### src/rtl/i2c_bus_frontend_if.sv
// -----------------------------------------------------------------------------
// i2c_bus_frontend_if
// Bundles the raw I2C pin inputs and the conditioned outputs of
// i2c_bus_frontend.
//   slave  : view taken by i2c_bus_frontend (pins in, conditioned outputs out)
//   master : view taken by whoever drives the pins and consumes the outputs
// Signals:
//   scl_in, sda_in           raw master SCL/SDA
//   scl_f, sda_f             filtered levels
//   scl_rise, scl_fall       filtered SCL edge strobes
//   start_det, rstart_det    START while idle / while busy strobes
//   stop_det                 STOP strobe
//   bus_busy                 high from START to STOP
//   bit_cnt                  data bits captured in current byte (0..8)
//   byte_valid, byte_data    framed byte strobe and value
//   ack_valid, ack_bit       9th-bit strobe and level (0 = ACK)
//   timeout                  SCL-stuck-low strobe
// -----------------------------------------------------------------------------
interface i2c_bus_frontend_if;
    logic       scl_in;
    logic       sda_in;
    logic       scl_f;
    logic       sda_f;
    logic       scl_rise;
    logic       scl_fall;
    logic       start_det;
    logic       rstart_det;
    logic       stop_det;
    logic       bus_busy;
    logic [3:0] bit_cnt;
    logic       byte_valid;
    logic [7:0] byte_data;
    logic       ack_valid;
    logic       ack_bit;
    logic       timeout;

    modport slave (
        input  scl_in, sda_in,
        output scl_f, sda_f, scl_rise, scl_fall, start_det, rstart_det,
               stop_det, bus_busy, bit_cnt, byte_valid, byte_data,
               ack_valid, ack_bit, timeout
    );

    modport master (
        output scl_in, sda_in,
        input  scl_f, sda_f, scl_rise, scl_fall, start_det, rstart_det,
               stop_det, bus_busy, bit_cnt, byte_valid, byte_data,
               ack_valid, ack_bit, timeout
    );
endinterface

### src/rtl/i2c_bus_frontend.sv
// -----------------------------------------------------------------------------
// i2c_bus_frontend
// Conditions the raw master SCL/SDA pins for the address-translation path:
// synchronises and glitch-filters both lines, detects START / repeated START /
// STOP, and frames the serial stream into bytes plus ACK bits. The block only
// observes the bus, it never drives it.
//
// Ports:
//   clk   system clock
//   rst   asynchronous, active-high reset
//   bus   i2c_bus_frontend_if.slave (raw pins in, conditioned outputs out)
//
// Parameters:
//   SYNC_STAGES     synchroniser depth per line (>= 2)
//   FILTER_LEN      clocks a new level must persist before being accepted (1..15)
//   TIMEOUT_CYCLES  SCL-low timeout threshold (only with I2C_TIMEOUT_EN)
//
// Optional feature macro: I2C_TIMEOUT_EN
//   defined   : SCL held low while busy for TIMEOUT_CYCLES clocks pulses
//               timeout and forces the framer back to idle (no stop_det)
//   undefined : no timeout counter, timeout is constant 0
// -----------------------------------------------------------------------------
module i2c_bus_frontend #(
    parameter int SYNC_STAGES    = 2,
    parameter int FILTER_LEN     = 4,
    parameter int TIMEOUT_CYCLES = 65535
) (
    input logic                clk,
    input logic                rst,
    i2c_bus_frontend_if.slave  bus
);

    localparam logic [1:0] ST_IDLE = 2'd0;
    localparam logic [1:0] ST_DATA = 2'd1;
    localparam logic [1:0] ST_ACK  = 2'd2;

    localparam logic [3:0] FLEN_M1 = 4'(FILTER_LEN - 1);

    // Reject parameter sets the filter/synchroniser cannot implement
    if (SYNC_STAGES < 2 || FILTER_LEN < 1 || FILTER_LEN > 15 || TIMEOUT_CYCLES < 1) begin : g_param_check
        $error("i2c_bus_frontend: illegal parameter value");
    end

    // ---------------------------------------------------------------- state
    logic [SYNC_STAGES-1:0] scl_sync_q, sda_sync_q;
    logic [3:0] scl_cnt_q, scl_cnt_d, sda_cnt_q, sda_cnt_d;
    logic       scl_f_q, scl_f_d, sda_f_q, sda_f_d;
    logic       scl_dly_q, sda_dly_q;

    logic [1:0] state_q, state_d;
    logic [3:0] bit_cnt_q, bit_cnt_d;
    logic [7:0] shift_q, shift_d;
    logic [7:0] byte_data_q, byte_data_d;
    logic       ack_bit_q, ack_bit_d;
    logic       busy_q, busy_d;

    logic       scl_rise_q, scl_fall_q, start_det_q, rstart_det_q, stop_det_q;
    logic       byte_valid_q, byte_valid_d, ack_valid_q, ack_valid_d, timeout_q;

    logic       scl_rise_s, scl_fall_s, scl_high_s, start_s, stop_s, timeout_s;

    // Synchroniser chains, reset to the idle-high bus level
    always_ff @(posedge clk or posedge rst) begin
        if (rst) begin
            scl_sync_q <= '1;
            sda_sync_q <= '1;
        end else begin
            scl_sync_q <= {scl_sync_q[SYNC_STAGES-2:0], bus.scl_in};
            sda_sync_q <= {sda_sync_q[SYNC_STAGES-2:0], bus.sda_in};
        end
    end

    // Persistence filters: a differing level must be seen FILTER_LEN clocks in a row
    always_comb begin
        scl_f_d   = scl_f_q;
        scl_cnt_d = 4'd0;
        if (scl_sync_q[SYNC_STAGES-1] != scl_f_q) begin
            if (scl_cnt_q == FLEN_M1) begin
                scl_f_d   = scl_sync_q[SYNC_STAGES-1];
                scl_cnt_d = 4'd0;
            end else begin
                scl_cnt_d = scl_cnt_q + 4'd1;
            end
        end else begin
            scl_cnt_d = 4'd0;
        end

        sda_f_d   = sda_f_q;
        sda_cnt_d = 4'd0;
        if (sda_sync_q[SYNC_STAGES-1] != sda_f_q) begin
            if (sda_cnt_q == FLEN_M1) begin
                sda_f_d   = sda_sync_q[SYNC_STAGES-1];
                sda_cnt_d = 4'd0;
            end else begin
                sda_cnt_d = sda_cnt_q + 4'd1;
            end
        end else begin
            sda_cnt_d = 4'd0;
        end
    end

    // Filtered levels, their one-cycle delayed copies and filter counters
    always_ff @(posedge clk or posedge rst) begin
        if (rst) begin
            scl_f_q   <= 1'b1;
            sda_f_q   <= 1'b1;
            scl_dly_q <= 1'b1;
            sda_dly_q <= 1'b1;
            scl_cnt_q <= 4'd0;
            sda_cnt_q <= 4'd0;
        end else begin
            scl_f_q   <= scl_f_d;
            sda_f_q   <= sda_f_d;
            scl_dly_q <= scl_f_q;
            sda_dly_q <= sda_f_q;
            scl_cnt_q <= scl_cnt_d;
            sda_cnt_q <= sda_cnt_d;
        end
    end

    // Conditions need SCL stable high across the SDA edge; a simultaneous
    // SCL edge therefore never qualifies as START/STOP.
    assign scl_rise_s = scl_f_q & ~scl_dly_q;
    assign scl_fall_s = ~scl_f_q & scl_dly_q;
    assign scl_high_s = scl_f_q & scl_dly_q;
    assign start_s    = scl_high_s & ~sda_f_q & sda_dly_q;
    assign stop_s     = scl_high_s & sda_f_q & ~sda_dly_q;

`ifdef I2C_TIMEOUT_EN
    localparam int TO_W = $clog2(TIMEOUT_CYCLES + 1);
    localparam logic [TO_W-1:0] TO_LAST = TO_W'(TIMEOUT_CYCLES - 1);

    logic [TO_W-1:0] to_cnt_q, to_cnt_d;

    // SCL-low watchdog: counts only while a transfer is in progress
    always_comb begin
        to_cnt_d  = '0;
        timeout_s = 1'b0;
        if (busy_q && !scl_f_q) begin
            if (to_cnt_q == TO_LAST) begin
                timeout_s = 1'b1;
                to_cnt_d  = '0;
            end else begin
                to_cnt_d = to_cnt_q + TO_W'(1);
            end
        end else begin
            to_cnt_d = '0;
        end
    end

    // Watchdog counter register
    always_ff @(posedge clk or posedge rst) begin
        if (rst) begin
            to_cnt_q <= '0;
        end else begin
            to_cnt_q <= to_cnt_d;
        end
    end
`else
    assign timeout_s = 1'b0;
`endif

    // Framing FSM; bus-level events take priority over bit clocking
    always_comb begin
        state_d      = state_q;
        bit_cnt_d    = bit_cnt_q;
        shift_d      = shift_q;
        byte_data_d  = byte_data_q;
        ack_bit_d    = ack_bit_q;
        busy_d       = busy_q;
        byte_valid_d = 1'b0;
        ack_valid_d  = 1'b0;

        if (timeout_s) begin
            state_d   = ST_IDLE;
            bit_cnt_d = 4'd0;
            busy_d    = 1'b0;
        end else if (stop_s) begin
            state_d   = ST_IDLE;
            bit_cnt_d = 4'd0;
            busy_d    = 1'b0;
        end else if (start_s) begin
            state_d   = ST_DATA;
            bit_cnt_d = 4'd0;
            busy_d    = 1'b1;
        end else if (scl_rise_s) begin
            case (state_q)
                ST_DATA: begin
                    shift_d = {shift_q[6:0], sda_f_q};
                    if (bit_cnt_q == 4'd7) begin
                        byte_data_d  = {shift_q[6:0], sda_f_q};
                        byte_valid_d = 1'b1;
                        bit_cnt_d    = 4'd8;
                        state_d      = ST_ACK;
                    end else begin
                        bit_cnt_d = bit_cnt_q + 4'd1;
                    end
                end
                ST_ACK: begin
                    ack_bit_d   = sda_f_q;
                    ack_valid_d = 1'b1;
                    bit_cnt_d   = 4'd0;
                    state_d     = ST_DATA;
                end
                ST_IDLE: begin
                    state_d = ST_IDLE;
                end
                default: begin
                    state_d   = ST_IDLE;
                    bit_cnt_d = 4'd0;
                end
            endcase
        end else begin
            state_d = state_q;
        end
    end

    // FSM, framing data and registered one-cycle strobes
    always_ff @(posedge clk or posedge rst) begin
        if (rst) begin
            state_q      <= ST_IDLE;
            bit_cnt_q    <= 4'd0;
            shift_q      <= 8'd0;
            byte_data_q  <= 8'd0;
            ack_bit_q    <= 1'b0;
            busy_q       <= 1'b0;
            scl_rise_q   <= 1'b0;
            scl_fall_q   <= 1'b0;
            start_det_q  <= 1'b0;
            rstart_det_q <= 1'b0;
            stop_det_q   <= 1'b0;
            byte_valid_q <= 1'b0;
            ack_valid_q  <= 1'b0;
            timeout_q    <= 1'b0;
        end else begin
            state_q      <= state_d;
            bit_cnt_q    <= bit_cnt_d;
            shift_q      <= shift_d;
            byte_data_q  <= byte_data_d;
            ack_bit_q    <= ack_bit_d;
            busy_q       <= busy_d;
            scl_rise_q   <= scl_rise_s;
            scl_fall_q   <= scl_fall_s;
            start_det_q  <= start_s & ~busy_q;
            rstart_det_q <= start_s & busy_q;
            stop_det_q   <= stop_s;
            byte_valid_q <= byte_valid_d;
            ack_valid_q  <= ack_valid_d;
            timeout_q    <= timeout_s;
        end
    end

    assign bus.scl_f      = scl_f_q;
    assign bus.sda_f      = sda_f_q;
    assign bus.scl_rise   = scl_rise_q;
    assign bus.scl_fall   = scl_fall_q;
    assign bus.start_det  = start_det_q;
    assign bus.rstart_det = rstart_det_q;
    assign bus.stop_det   = stop_det_q;
    assign bus.bus_busy   = busy_q;
    assign bus.bit_cnt    = bit_cnt_q;
    assign bus.byte_valid = byte_valid_q;
    assign bus.byte_data  = byte_data_q;
    assign bus.ack_valid  = ack_valid_q;
    assign bus.ack_bit    = ack_bit_q;
    assign bus.timeout    = timeout_q;

endmodule

### src/flat_wrapper.sv
// flat-port wrapper written by rule: the top's interface ports become plain ports
module i2c_bus_frontend_flat 
#(
    parameter int SYNC_STAGES    = 2,
    parameter int FILTER_LEN     = 4,
    parameter int TIMEOUT_CYCLES = 65535
)
  (clk, rst, bus_scl_in, bus_sda_in, bus_scl_f, bus_sda_f, bus_scl_rise, bus_scl_fall, bus_start_det, bus_rstart_det, bus_stop_det, bus_bus_busy, bus_bit_cnt, bus_byte_valid, bus_byte_data, bus_ack_valid, bus_ack_bit, bus_timeout);
  i2c_bus_frontend_if bus_i ();
  input logic clk;
  input logic rst;
  input wire logic [$bits(bus_i.scl_in)-1:0] bus_scl_in;
  input wire logic [$bits(bus_i.sda_in)-1:0] bus_sda_in;
  output wire logic [$bits(bus_i.scl_f)-1:0] bus_scl_f;
  output wire logic [$bits(bus_i.sda_f)-1:0] bus_sda_f;
  output wire logic [$bits(bus_i.scl_rise)-1:0] bus_scl_rise;
  output wire logic [$bits(bus_i.scl_fall)-1:0] bus_scl_fall;
  output wire logic [$bits(bus_i.start_det)-1:0] bus_start_det;
  output wire logic [$bits(bus_i.rstart_det)-1:0] bus_rstart_det;
  output wire logic [$bits(bus_i.stop_det)-1:0] bus_stop_det;
  output wire logic [$bits(bus_i.bus_busy)-1:0] bus_bus_busy;
  output wire logic [$bits(bus_i.bit_cnt)-1:0] bus_bit_cnt;
  output wire logic [$bits(bus_i.byte_valid)-1:0] bus_byte_valid;
  output wire logic [$bits(bus_i.byte_data)-1:0] bus_byte_data;
  output wire logic [$bits(bus_i.ack_valid)-1:0] bus_ack_valid;
  output wire logic [$bits(bus_i.ack_bit)-1:0] bus_ack_bit;
  output wire logic [$bits(bus_i.timeout)-1:0] bus_timeout;
  assign bus_i.scl_in = bus_scl_in;
  assign bus_i.sda_in = bus_sda_in;
  assign bus_scl_f = bus_i.scl_f;
  assign bus_sda_f = bus_i.sda_f;
  assign bus_scl_rise = bus_i.scl_rise;
  assign bus_scl_fall = bus_i.scl_fall;
  assign bus_start_det = bus_i.start_det;
  assign bus_rstart_det = bus_i.rstart_det;
  assign bus_stop_det = bus_i.stop_det;
  assign bus_bus_busy = bus_i.bus_busy;
  assign bus_bit_cnt = bus_i.bit_cnt;
  assign bus_byte_valid = bus_i.byte_valid;
  assign bus_byte_data = bus_i.byte_data;
  assign bus_ack_valid = bus_i.ack_valid;
  assign bus_ack_bit = bus_i.ack_bit;
  assign bus_timeout = bus_i.timeout;
  i2c_bus_frontend #(.SYNC_STAGES(SYNC_STAGES), .FILTER_LEN(FILTER_LEN), .TIMEOUT_CYCLES(TIMEOUT_CYCLES)) u_core (.clk(clk), .rst(rst), .bus(bus_i));
endmodule
### config.mk
export PLATFORM = ihp-sg13g2
export DESIGN_NAME = i2c_bus_frontend_flat
export DESIGN_NICKNAME = d
export VERILOG_FILES = /design/src/rtl/i2c_bus_frontend_if.sv /design/src/rtl/i2c_bus_frontend.sv /design/src/flat_wrapper.sv
export SDC_FILE = /design/constraint.sdc
export NUM_CORES = 1
export LEC_CHECK = 0
export BUFFER_PORTS_ARGS = -buffer_cell sg13g2_buf_2
export CAP_MARGIN = 20
export CORE_ASPECT_RATIO = 0.8
export CORE_MARGIN = 20
export CORE_UTILIZATION = 35
export DETAILED_ROUTE_END_ITERATION = 10
export GPL_ROUTABILITY_DRIVEN = 0
export REMOVE_ABC_BUFFERS = 1
export SYNTH_ARGS = -nofsm -noshare
export SYNTH_HDL_FRONTEND = slang
export SYNTH_SLANG_ARGS = --single-unit
export TNS_END_PERCENT = 5
### constraint.sdc
create_clock -name clk -period 3.6 [get_ports clk]
set_input_delay 0.72 -clock clk [delete_from_list [all_inputs] [get_ports clk]]
set_output_delay 0.72 -clock clk [all_outputs]
set_load 0.005 [all_outputs]
After elaboration in Yosys (flattened, before gate mapping) --
Cells that the tools add are included.
Storage, ports and cells: register bits after elaboration 46, input bits 4, output and inout bits 24, word-level logic and storage cells 84
Cells by class: add/sub/neg operators 3, eq/ne operators 9, muxes and demuxes 25, bitwise gates (word level) 16, reductions and logical operators 10
Operator list (number):
- $mux W4 | 8
- $add A4 B1 Y4 const B | 3
- $mux W1 | 11
- $and A1 B1 Y1 | 9
- $eq A4 B2 Y1 const B | 2
- $mux W2 | 4
- $pmux W4 S2 | 1
- $reduce_and A2 Y1 | 4
- $reduce_and A4 Y1 | 2
- $not A1 Y1 | 7
- $reduce_and A5 Y1 | 1
- $eq A4 B3 Y1 const B | 1
- $ne A4 B1 Y1 const B | 1
- $pmux W2 S2 | 1
- $ne A3 B1 Y1 const B | 1
- $reduce_bool A3 Y1 | 1
- $eq A2 B1 Y1 const B | 1
- $eq A2 B2 Y1 const B | 1
- $logic_not A2 Y1 | 1
- $ne A1 B1 Y1 | 2
- $reduce_bool A2 Y1 | 1

Depth between registers and ports, before layout --
Gate-level depths: netlist of run 1.
depth after elaboration 6, depth in mapped cells 5

Least setup slack after synthesis of run 1 --
No wires, ideal clock.
path kind reg-to-output, start point reg u_core.sda_f_q (netlist: u_core.bus.sda_f), end point out bus_sda_f, arrival 0.434 ns, required time 2.880 ns, path slack 2.446 ns, stages on the path, launching flop included 3, buffers on the path 1, cells stage by stage dfrbpq_1 -> buf_1 -> inv_1
RTL lines:
- from (decl) | line i2c_bus_frontend.sv:47 | logic scl_f_q, scl_f_d, sda_f_q, sda_f_d;
- from (signal assigned) | line i2c_bus_frontend.sv:106 | sda_f_q <= 1'b1;
- from (signal assigned) | line i2c_bus_frontend.sv:113 | sda_f_q <= sda_f_d;
- to (decl) | line flat_wrapper.sv:15 | output wire logic [$bits(bus_i.sda_f)-1:0] bus_sda_f;
No word-level cell between the ends.

==> results of run 1 <==
==> power groups by stage <==
stage                     registers (uW)  clock network [uW]  logic (uW)
after floorplan                      873                   0         127
after global placement               884                   0         192
after CTS                            877                 205         194
after global routing                 886                 222         215
final                                876                 197         190
after detailed placement             886                   0         193
==> placed cells by master, fill, tap and decap left out, types with 2 or more instances in the layout <==
| master | synthesis | final |
|---|---|---|
| sg13g2_a22oi_1 | 2 | 2 |
| sg13g2_nand2_1 | 4 | 4 |
| sg13g2_dfrbpq_1 | 46 | 46 |
| sg13g2_inv_1 | 14 | 16 |
| sg13g2_nor2b_1 | 3 | 3 |
| sg13g2_nand2b_1 | 2 | 2 |
| sg13g2_mux2_2 | 2 | 2 |
| sg13g2_xor2_1 | 3 | 3 |
| sg13g2_xnor2_1 | 5 | 5 |
| sg13g2_a21oi_1 | 12 | 12 |
| sg13g2_o21ai_1 | 6 | 6 |
| sg13g2_nor3_1 | 6 | 6 |
| sg13g2_buf_4 | 1 | 9 |
| sg13g2_nand3_1 | 4 | 4 |
| sg13g2_mux2_1 | 15 | 15 |
| sg13g2_buf_2 | 0 | 26 |
| sg13g2_buf_1 | 2 | 9 |
| sg13g2_nor2_1 | 16 | 16 |
| sg13g2_a21o_1 | 2 | 2 |
==> state kept, by name, summed over array words and instances (netlist names), 2 cells and up <==
name and flops:
u_core.bus.byte_data 8, u_core.shift_q 7, u_core.bus.bit_cnt 4, u_core.scl_cnt_q 4
u_core.sda_cnt_q 4, u_core.scl_sync_q 2, u_core.sda_sync_q 2, u_core.state_q 2
==> kinds of logic (layout without fill, tap and decap cells) <==
| group | count (synthesis) | after routing | share of synthesized area (%) |
|---|---|---|---|
| buffers and inverters | 18 | 60 | 3.80 |
| multiplexers | 17 | 17 | 9.20 |
| other | 1 | 1 | 0.214 |
| flip-flops | 46 | 46 | 66.4 |
| AO/OA/AOI/OAI | 23 | 23 | 6.63 |
| AND/OR/NAND/NOR | 40 | 40 | 10.3 |
| XOR/XNOR | 8 | 8 | 3.42 |
==> through the flow <==
stage	cell area (um2)	instances	utilization [%]	setup WS, ps	total power (uW)
2_1_floorplan	3340	149	-	1870	1000
3_3_place_gp	3640	184	39.8	1880	1080
3_5_place_dp	3640	184	39.8	1830	1080
4_1_cts	3780	195	41.4	2090	1280
5_1_grt	3780	195	41.4	2050	1320
6_report	3780	195	41.4	2110	1260
==> worst reg2reg max path, stage delays in order (launching register included) <==
cell and delay (ps):
sg13g2_dfrbpq_1 240, sg13g2_nand2b_2 170, sg13g2_nor2_1 230, sg13g2_buf_1 240, sg13g2_and2_1 130, sg13g2_mux2_1 100
==> final timing paths <==
path,from,endpoint,slack [ps],cells after the start
worst min-delay path,u_core.sda_sync_q[0]$_DFF_PP1_,u_core.sda_sync_q[1]$_DFF_PP1_,200,0
worst max register to register,u_core.bus.scl_f$_DFFE_PP1P_,u_core.bus.bit_cnt[2]$_DFFE_PP0P_,2370,5
worst min register to register,u_core.sda_sync_q[0]$_DFF_PP1_,u_core.sda_sync_q[1]$_DFF_PP1_,200,0
worst max-delay path,rst,u_core.bus.ack_bit$_DFFE_PP0P_,2110,5
min in group asynchronous,rst,u_core.sda_cnt_q[3]$_DFF_PP0_,820,2
max in group clk,u_core.bus.sda_f$_DFFE_PP1P_,bus_sda_f,2200,2
==> area by class of cell <==
| class | instances | area (um2) | share of cell area (%) |
|---|---|---|---|
| Sequential cell | 46 | 2250 | 59.6 |
| Multi-Input combinational cell | 88 | 1000 | 26.5 |
| Timing Repair Buffer | 35 | 301 | 7.96 |
| Clock buffer | 9 | 131 | 3.45 |
| Inverter | 14 | 76.2 | 2.01 |
| Clock inverter | 2 | 10.9 | 0.288 |
| Tie cell | 1 | 7.26 | 0.192 |
==> metal layers <==
metal	track usage [%]	routed length, um
Metal2	7.54	2240
Metal3	6.73	2200
Metal5	0	0
Metal4	0	42
==> impl_metrics.toml, run 1 <==
[timing]
finalCritPeriodShare_pct = 41.4
final_hold_viol_count = 0
drv_slew = 0
final.setup_skew_ps = 3.57
max_slew_margin_pct = 88.6
clock.fmax_mhz = 671
timing.final.setup_violations = 0
worst_hold_slack_ps = 196
pins_over_their_fanout_limit = 0
rsz0062_at_grt = "false"
tns_ps = 0
timing_worst_slew_pin_value_ps = 285
clock_period_minus_final_worst_setup_slack_ps = 1490

[logic_synthesis]
ys.warnings.count = 1
netlist_area_um2 = 3390
synth.largest_area_cell = "sg13g2_dfrbpq_1"
yosysUniqueCellTypes = 26
post_synth_top_area_share_pct = 66.4
synth.top_cells.by_count = "sg13g2_dfrbpq_1, sg13g2_nor2_1, sg13g2_mux2_1, sg13g2_inv_1, sg13g2_a21oi_1"
synth_cells = 153
post_synth_main_area_contributors = "sg13g2_dfrbpq_1, sg13g2_mux2_1, sg13g2_nor2_1"
synth-main-ff-cell = "sg13g2_dfrbpq_1"
yosysMostFrequentCell = "sg13g2_dfrbpq_1"
postSynthAreaPerCell_um2 = 22.2
seq_total_area_yosys_pct = 66.4
ys_ff_latch = 46

[setup_path]
timing_worst_setup_path_type = "in2async"
crit_fanout = 8
critical_path.cell_chain = "buf_2 > inv_1 > buf_1 > buf_1 > buf_1"
timing.critical_path.mode_cell = "sg13g2_buf_1"
worst_path_max_delay_cell = "sg13g2_buf_1"
critPathRequiredTime_ps = 3650
critical_path_arrival_ps = 1540
slowest_delay_ps = 240
start_kind = "input pin"
timing.critical_path.to_type = "asynchronous set/reset pin"
cell_class_contributing_the_biggest_share_of_worst_path_delay = "buffers and inverters"
path_buf_inv = 5

[grt]
first_global_vias = 1250
gr-total-overflow = 0
grt_max_degree = 9
global_route.usage.total_pct = 3.55
grt_pass1_wl_um = 7290
antenna_found_initial = 0

[die]
total_core_area_um2 = 9140
tapcell.inserted = 0
dieArea_um2 = 19200
die_w_um = 150
chipHeight_um = 128
pin_count = 28
fp-row-count = 22
initial_utilization_pct = 37.1

[route]
final_antenna_net_count = 0
via_count = 1125
dr.first_iter.drc_count = 30
dr_wl_cell_um = 23.0
routed_wirelength_um = 4490
routed_via_density = 5.77
first_pass_iters = 4
drc = 0

[layout]
filler_cell_count = 550
final_net_count = 199
count_of_antenna_diodes_in_the_layout = 0
layout-drive-gt1-share_pct = 20.5
area_growth_pct = 11.5

[placement]
dpl.hpwl_um = 3370
port_buffers = 26

[run_status]
run_status = "completed"

[cts]
clock_tree_sinks = 46
post_cts.repair.setup_buffers = 0
worst_setup_hold_path_clk_slew_ps = 40
htree_num_levels = 3
cts_tree = "done"
cts_buffers = 9
clk_latency_ps = 230
cts-resized-gates = 0
max-clock-path-buffers = 2
holdBufCountCts = 0
cts_root_buffer = "sg13g2_buf_4"

[power]
leakagePower_uw = 0.352
vdd_ir_max_uv = 8790
power.share.clock_pct = 15.6
internal-power_uw = 1000
power.density_nw_per_um2 = 334
comb_power_share_pct = 15.0
netSwitchingFraction_pct = 20.5
power_share_of_the_sequential_group_pct = 69.4
netSwitchingPower_uw = 259

[hold_path]
hp-class = "reg2reg"

[run]
max_cap_violations = 0
(Power assumes the default switching activity.)
==> run 2: changes to the inputs <==
clock period = 1.36 ns   (was 3.6 ns; I/O delays follow)
==> impl_metrics.toml, run 2 (synthesis results as in run 1) <==
[run_status]
run_status = "completed"

[power]
leakagePower_uw = 0.349
netSwitchingFraction_pct = 20.6
internal-power_uw = 2660
power_share_of_the_sequential_group_pct = 68.9
power.share.clock_pct = 15.4
netSwitchingPower_uw = 693
vdd_ir_max_uv = 5920
comb_power_share_pct = 15.8
power.density_nw_per_um2 = 872

[setup_path]
cell_class_contributing_the_biggest_share_of_worst_path_delay = "buffers and inverters"
timing.critical_path.mode_cell = "sg13g2_buf_1"
crit_fanout = 8
slowest_delay_ps = 240
critical_path.cell_chain = "nand2b_2 > nor4_2 > buf_1 > buf_1 > nor2_1 > a21oi_1"
timing_worst_setup_path_type = "reg2reg"
timing.critical_path.to_type = "flip-flop"
worst_path_max_delay_cell = "sg13g2_dfrbpq_1"
critPathRequiredTime_ps = 1470
start_kind = "flip-flop"
critical_path_arrival_ps = 1260
path_buf_inv = 2

[cts]
worst_setup_hold_path_clk_slew_ps = 40
cts_root_buffer = "sg13g2_buf_4"
max-clock-path-buffers = 2
post_cts.repair.setup_buffers = 0
holdBufCountCts = 0
clk_latency_ps = 230
cts_tree = "done"
clock_tree_sinks = 46
htree_num_levels = 3
cts-resized-gates = 0
cts_buffers = 9

[grt]
grt_max_degree = 9
first_global_vias = 1278
gr-total-overflow = 0
grt_pass1_wl_um = 7570
antenna_found_initial = 0
global_route.usage.total_pct = 3.63

[route]
first_pass_iters = 4
wl_metal2_um = 2300
dr_wl_metal4_um = 7
drc = 0
final_antenna_net_count = 0
dr.first_iter.drc_count = 36
dr_wl_cell_um = 22.6
via_count = 1172
dr_wl_metal3_um = 2300
routed_wirelength_um = 4610
routed_via_density = 5.75

[die]
die_w_um = 150
total_core_area_um2 = 9140
dieArea_um2 = 19200
pin_count = 28
fp-row-count = 22
chipHeight_um = 128
initial_utilization_pct = 37.1
tapcell.inserted = 0

[layout]
multiInputGateArea_um2 = 1000
final_net_count = 208
count_of_antenna_diodes_in_the_layout = 0
layout_commonest_cell = "sg13g2_dfrbpq_1"
seqCellArea_um2 = 2250
most-common-layout-cells = "sg13g2_dfrbpq_1, sg13g2_buf_2, sg13g2_nor2_1, sg13g2_inv_1, sg13g2_buf_1"
filler_cell_count = 553
layout-drive-gt1-share_pct = 20.6
largest_reg_flops = 8
design_area_um2 = 3850
area_growth_pct = 13.5

[timing]
finalCritPeriodShare_pct = 84.7
timing.final.setup_violations = 0
clock_period_minus_final_worst_setup_slack_ps = 1150
timing_worst_slew_pin_value_ps = 319
pins_over_their_fanout_limit = 0
rsz0062_at_grt = "false"
clock.fmax_mhz = 869
max_slew_margin_pct = 87.3
drv_slew = 0
final.setup_skew_ps = 4.19
tns_ps = 0
final_hold_viol_count = 0

[hold_path]
hp-class = "in2reg"

[placement]
dpl.hpwl_um = 3540
placed_area_um2 = 3710
port_buffers = 26

[run]
max_cap_violations = 0
==> run 2: layer usage <==
layer | share of wire [%] | track usage (%) | up-vias
Metal5 | 0 | 0 | -
Metal4 | 0.15 | 0 | 0
Metal3 | 50 | 6.51 | 4
Metal2 | 50 | 8.20 | 513
Metal1 | - | - | 655
==> run 2: worst paths after layout <==
check                                                           end                           start  slack, ps  depth (start not counted)
worst max-delay path            u_core.bus.byte_data[0]$_DFFE_PP0P_    u_core.bus.scl_f$_DFFE_PP1P_        210                          6
worst min-delay path                 u_core.scl_sync_q[0]$_DFF_PP1_                      bus_scl_in        150                          2
worst max register to register  u_core.bus.byte_data[0]$_DFFE_PP0P_    u_core.bus.scl_f$_DFFE_PP1P_        210                          6
worst min register to register       u_core.sda_sync_q[1]$_DFF_PP1_  u_core.sda_sync_q[0]$_DFF_PP1_        200                          0
max in group asynchronous             u_core.scl_cnt_q[3]$_DFF_PP0_                             rst        680                          4
min in group asynchronous             u_core.sda_cnt_q[3]$_DFF_PP0_                             rst        360                          2
==> run 2: through the flow <==
step	setup WS, ps	util, %	hold WS [ps]	std cells	total power, uW
4_1_cts	188	42.1	138	204	3390
6_report	209	42.1	150	204	3360
3_3_place_gp	252	40.6	186	193	2870
3_5_place_dp	221	40.6	184	193	2880
2_1_floorplan	76.8	-	184	149	2650
5_1_grt	88.6	42.1	129	204	3510
==> run 2: power by group through the flow <==
stage	sequential (uW)	clock [uW]	combinational [uW]
final	2310	516	529
after global routing	2340	572	600
after CTS	2320	537	540
after detailed placement	2340	0	537
after global placement	2330	0	537
after floorplan	2310	0	337
==> run 2: layout make-up <==
type / instances / area share, %
flip-flops and latches: 46 / 58.5
clock buffers: 9 / 3.39
clock inverters: 2 / 0.283
tie cells: 1 / 0.188
inverters: 14 / 1.98
multi-input cells: 88 / 26.0
repair buffers: 44 / 9.61
==> run 3: changes to the inputs <==
ABC_AREA = 1   (was unset)
clock period = 1.2 ns   (was 1.36 ns; I/O delays follow)
==> impl_metrics.toml, run 3 <==
[placement]
place_ws_ps = 134
dpl.hpwl_um = 3700
port_buffers = 26

[logic_synthesis]
synth.top_cells.by_count = "sg13g2_dfrbpq_1, sg13g2_nand2_1, sg13g2_inv_1, sg13g2_nor2_1, sg13g2_o21ai_1"
synth.largest_area_cell = "sg13g2_dfrbpq_1"
seq_total_area_yosys_pct = 65.9
netlist_area_um2 = 3420
yosysUniqueCellTypes = 22
ys.warnings.count = 1
post_synth_main_area_contributors = "sg13g2_dfrbpq_1, sg13g2_nand2_1, sg13g2_o21ai_1"
post_synth_top_area_share_pct = 65.9
yosysMostFrequentCell = "sg13g2_dfrbpq_1"
ys_ff_latch = 46
synth_cells = 182
postSynthAreaPerCell_um2 = 18.8
synth-main-ff-cell = "sg13g2_dfrbpq_1"

[cts]
worst_setup_hold_path_clk_slew_ps = 50
max-clock-path-buffers = 2
clk_latency_ps = 230
htree_num_levels = 3
clock_tree_sinks = 46
holdBufCountCts = 0
cts_buffers = 9
cts-resized-gates = 0
cts_tree = "done"
post_cts.repair.setup_buffers = 0
cts_root_buffer = "sg13g2_buf_4"

[die]
fp-row-count = 22
pin_count = 28
die_w_um = 150
initial_utilization_pct = 37.4
total_core_area_um2 = 9140
tapcell.inserted = 0
chipHeight_um = 128
dieArea_um2 = 19300

[setup_path]
timing_worst_setup_path_type = "reg2reg"
cell_class_contributing_the_biggest_share_of_worst_path_delay = "simple AND/OR/NAND/NOR gates"
crit_fanout = 8
worst_r2r_path_depth = 6
slowest_delay_ps = 240
timing.critical_path.to_type = "flip-flop"
timing.critical_path.mode_cell = "sg13g2_nand2_2"
critical_path.cell_chain = "nand2_2 > nor2b_1 > nand2_2 > nand2b_2 > buf_1 > o21ai_1"
critPathRequiredTime_ps = 1300
cell_count_along_the_critical_path = 6
worst_path_max_delay_cell = "sg13g2_dfrbpq_1"
path_buf_inv = 1
start_kind = "flip-flop"
critical_path_arrival_ps = 1170

[timing]
final.setup_skew_ps = 3.22
pins_over_their_fanout_limit = 0
max_slew_margin_pct = 90.9
clock_period_minus_final_worst_setup_slack_ps = 1070
final_hold_viol_count = 0
least_setup_slack_across_all_paths_after_layout_ps = 132
worst_hold_slack_ps = 113
finalCritPeriodShare_pct = 89.0
drv_slew = 0
timing_worst_slew_pin_value_ps = 228
clock.fmax_mhz = 936
timing.final.setup_violations = 0
rsz0062_at_grt = "false"

[power]
power_share_of_the_sequential_group_pct = 69.5
leakagePower_uw = 0.349
comb_power_share_pct = 14.2
internal-power_uw = 2930
netSwitchingFraction_pct = 20.3
power.share.clock_pct = 16.3
vdd_ir_max_uv = 8530
total_power_uw = 3680
power.density_nw_per_um2 = 961
netSwitchingPower_uw = 748

[route]
final_antenna_net_count = 0
drc = 0
via_count = 1208
dr.first_iter.drc_count = 27
dr_wl_cell_um = 21.4
dr_wl_metal3_um = 2300
dr_wl_metal4_um = 12
wl_metal2_um = 2510
routed_wirelength_um = 4830
first_pass_iters = 4
routed_via_density = 5.35

[grt]
grt_pass1_wl_um = 7780
first_global_vias = 1292
gr-total-overflow = 0
grt_max_degree = 9
global_route.usage.total_pct = 3.76
antenna_found_initial = 0

[hold_path]
hp-class = "in2reg"
min_delay_path_depth = 2

[run_status]
run_status = "completed"

[layout]
filler_cell_count = 557
fin_util_pct = 41.9
layout-drive-gt1-share_pct = 21.7
final_net_count = 230
largest_reg_flops = 8
most-common-layout-cells = "sg13g2_dfrbpq_1, sg13g2_nand2_1, sg13g2_buf_2"
area_growth_pct = 12.1
count_of_antenna_diodes_in_the_layout = 0
layout_commonest_cell = "sg13g2_dfrbpq_1"

[run]
max_cap_violations = 0
run 3: path summary, 6_finish.rpt:
| path | start | endpoint | slack (ps) |
|---|---|---|---|
| setup / recovery | u_core.bus.bit_cnt[0]$_DFFE_PP0P_ | u_core.bus.byte_data[2]$_DFFE_PP0P_ | 130 |
| hold / removal | bus_sda_in | u_core.sda_sync_q[0]$_DFF_PP1_ | 110 |
| setup reg to reg | u_core.bus.bit_cnt[0]$_DFFE_PP0P_ | u_core.bus.byte_data[2]$_DFFE_PP0P_ | 130 |
| hold reg to reg | u_core.scl_sync_q[0]$_DFF_PP1_ | u_core.scl_sync_q[1]$_DFF_PP1_ | 200 |
| max in group asynchronous | rst | u_core.bus.byte_data[7]$_DFFE_PP0P_ | 570 |
| min in group asynchronous | rst | u_core.shift_q[1]$_DFFE_PP0P_ | 350 |
run 3: through the flow:
stage / TNS [ps] / cells / cell area (um2)
2_1_floorplan: -2350 / 178 / 3330
3_3_place_gp: 0 / 215 / 3690
3_5_place_dp: 0 / 215 / 3690
4_1_cts: 0 / 226 / 3830
5_1_grt: 0 / 226 / 3830
6_report: 0 / 226 / 3830
run 3: cell families (layout without fill, tap and decap cells):
| group | after synthesis | after routing | synth area share (%) |
|---|---|---|---|
| xor gates and xnor gates | 5 | 5 | 2.12 |
| DFF | 46 | 46 | 65.9 |
| AOI/OAI and AO/OA | 24 | 24 | 6.37 |
| and+or+nand+nor | 76 | 76 | 18.0 |
| other | 1 | 1 | 0.212 |
| muxes | 1 | 1 | 0.531 |
| buffers and inverters | 29 | 73 | 6.79 |
run 3: worst register-to-register path, stage delays in order, from the launching register on:
cell and delay, ps:
sg13g2_dfrbpq_1 240, sg13g2_nand2_2 80, sg13g2_nor2b_1 120, sg13g2_nand2_2 80
sg13g2_nand2b_2 160, sg13g2_buf_1 160, sg13g2_o21ai_1 110
run 3: metal layers:
layer	vias up	part of all wire, %	GRT usage, %
Metal1	694	-	-
Metal2	509	52	8.68
Metal3	5	48	6.58
Metal4	0	0.25	0
Metal5	-	0	0
run 3: layout make-up:
type | instances | area [um2] | area share, %
Multi-Input combinational cell | 106 | 925 | 24.1
Tie cell | 1 | 7.26 | 0.189
Clock buffer | 9 | 131 | 3.41
Inverter | 25 | 149 | 3.88
Sequential cell | 46 | 2250 | 58.8
Clock inverter | 2 | 10.9 | 0.284
Timing Repair Buffer | 37 | 356 | 9.28
run 3: power groups by stage:
stage | clock network, uW | logic (uW) | registers, uW
global placement | 0 | 526 | 2590
CTS | 617 | 534 | 2560
detailed placement | 0 | 532 | 2590
floorplan | 0 | 332 | 2570
global route | 679 | 593 | 2580
finish | 602 | 521 | 2560
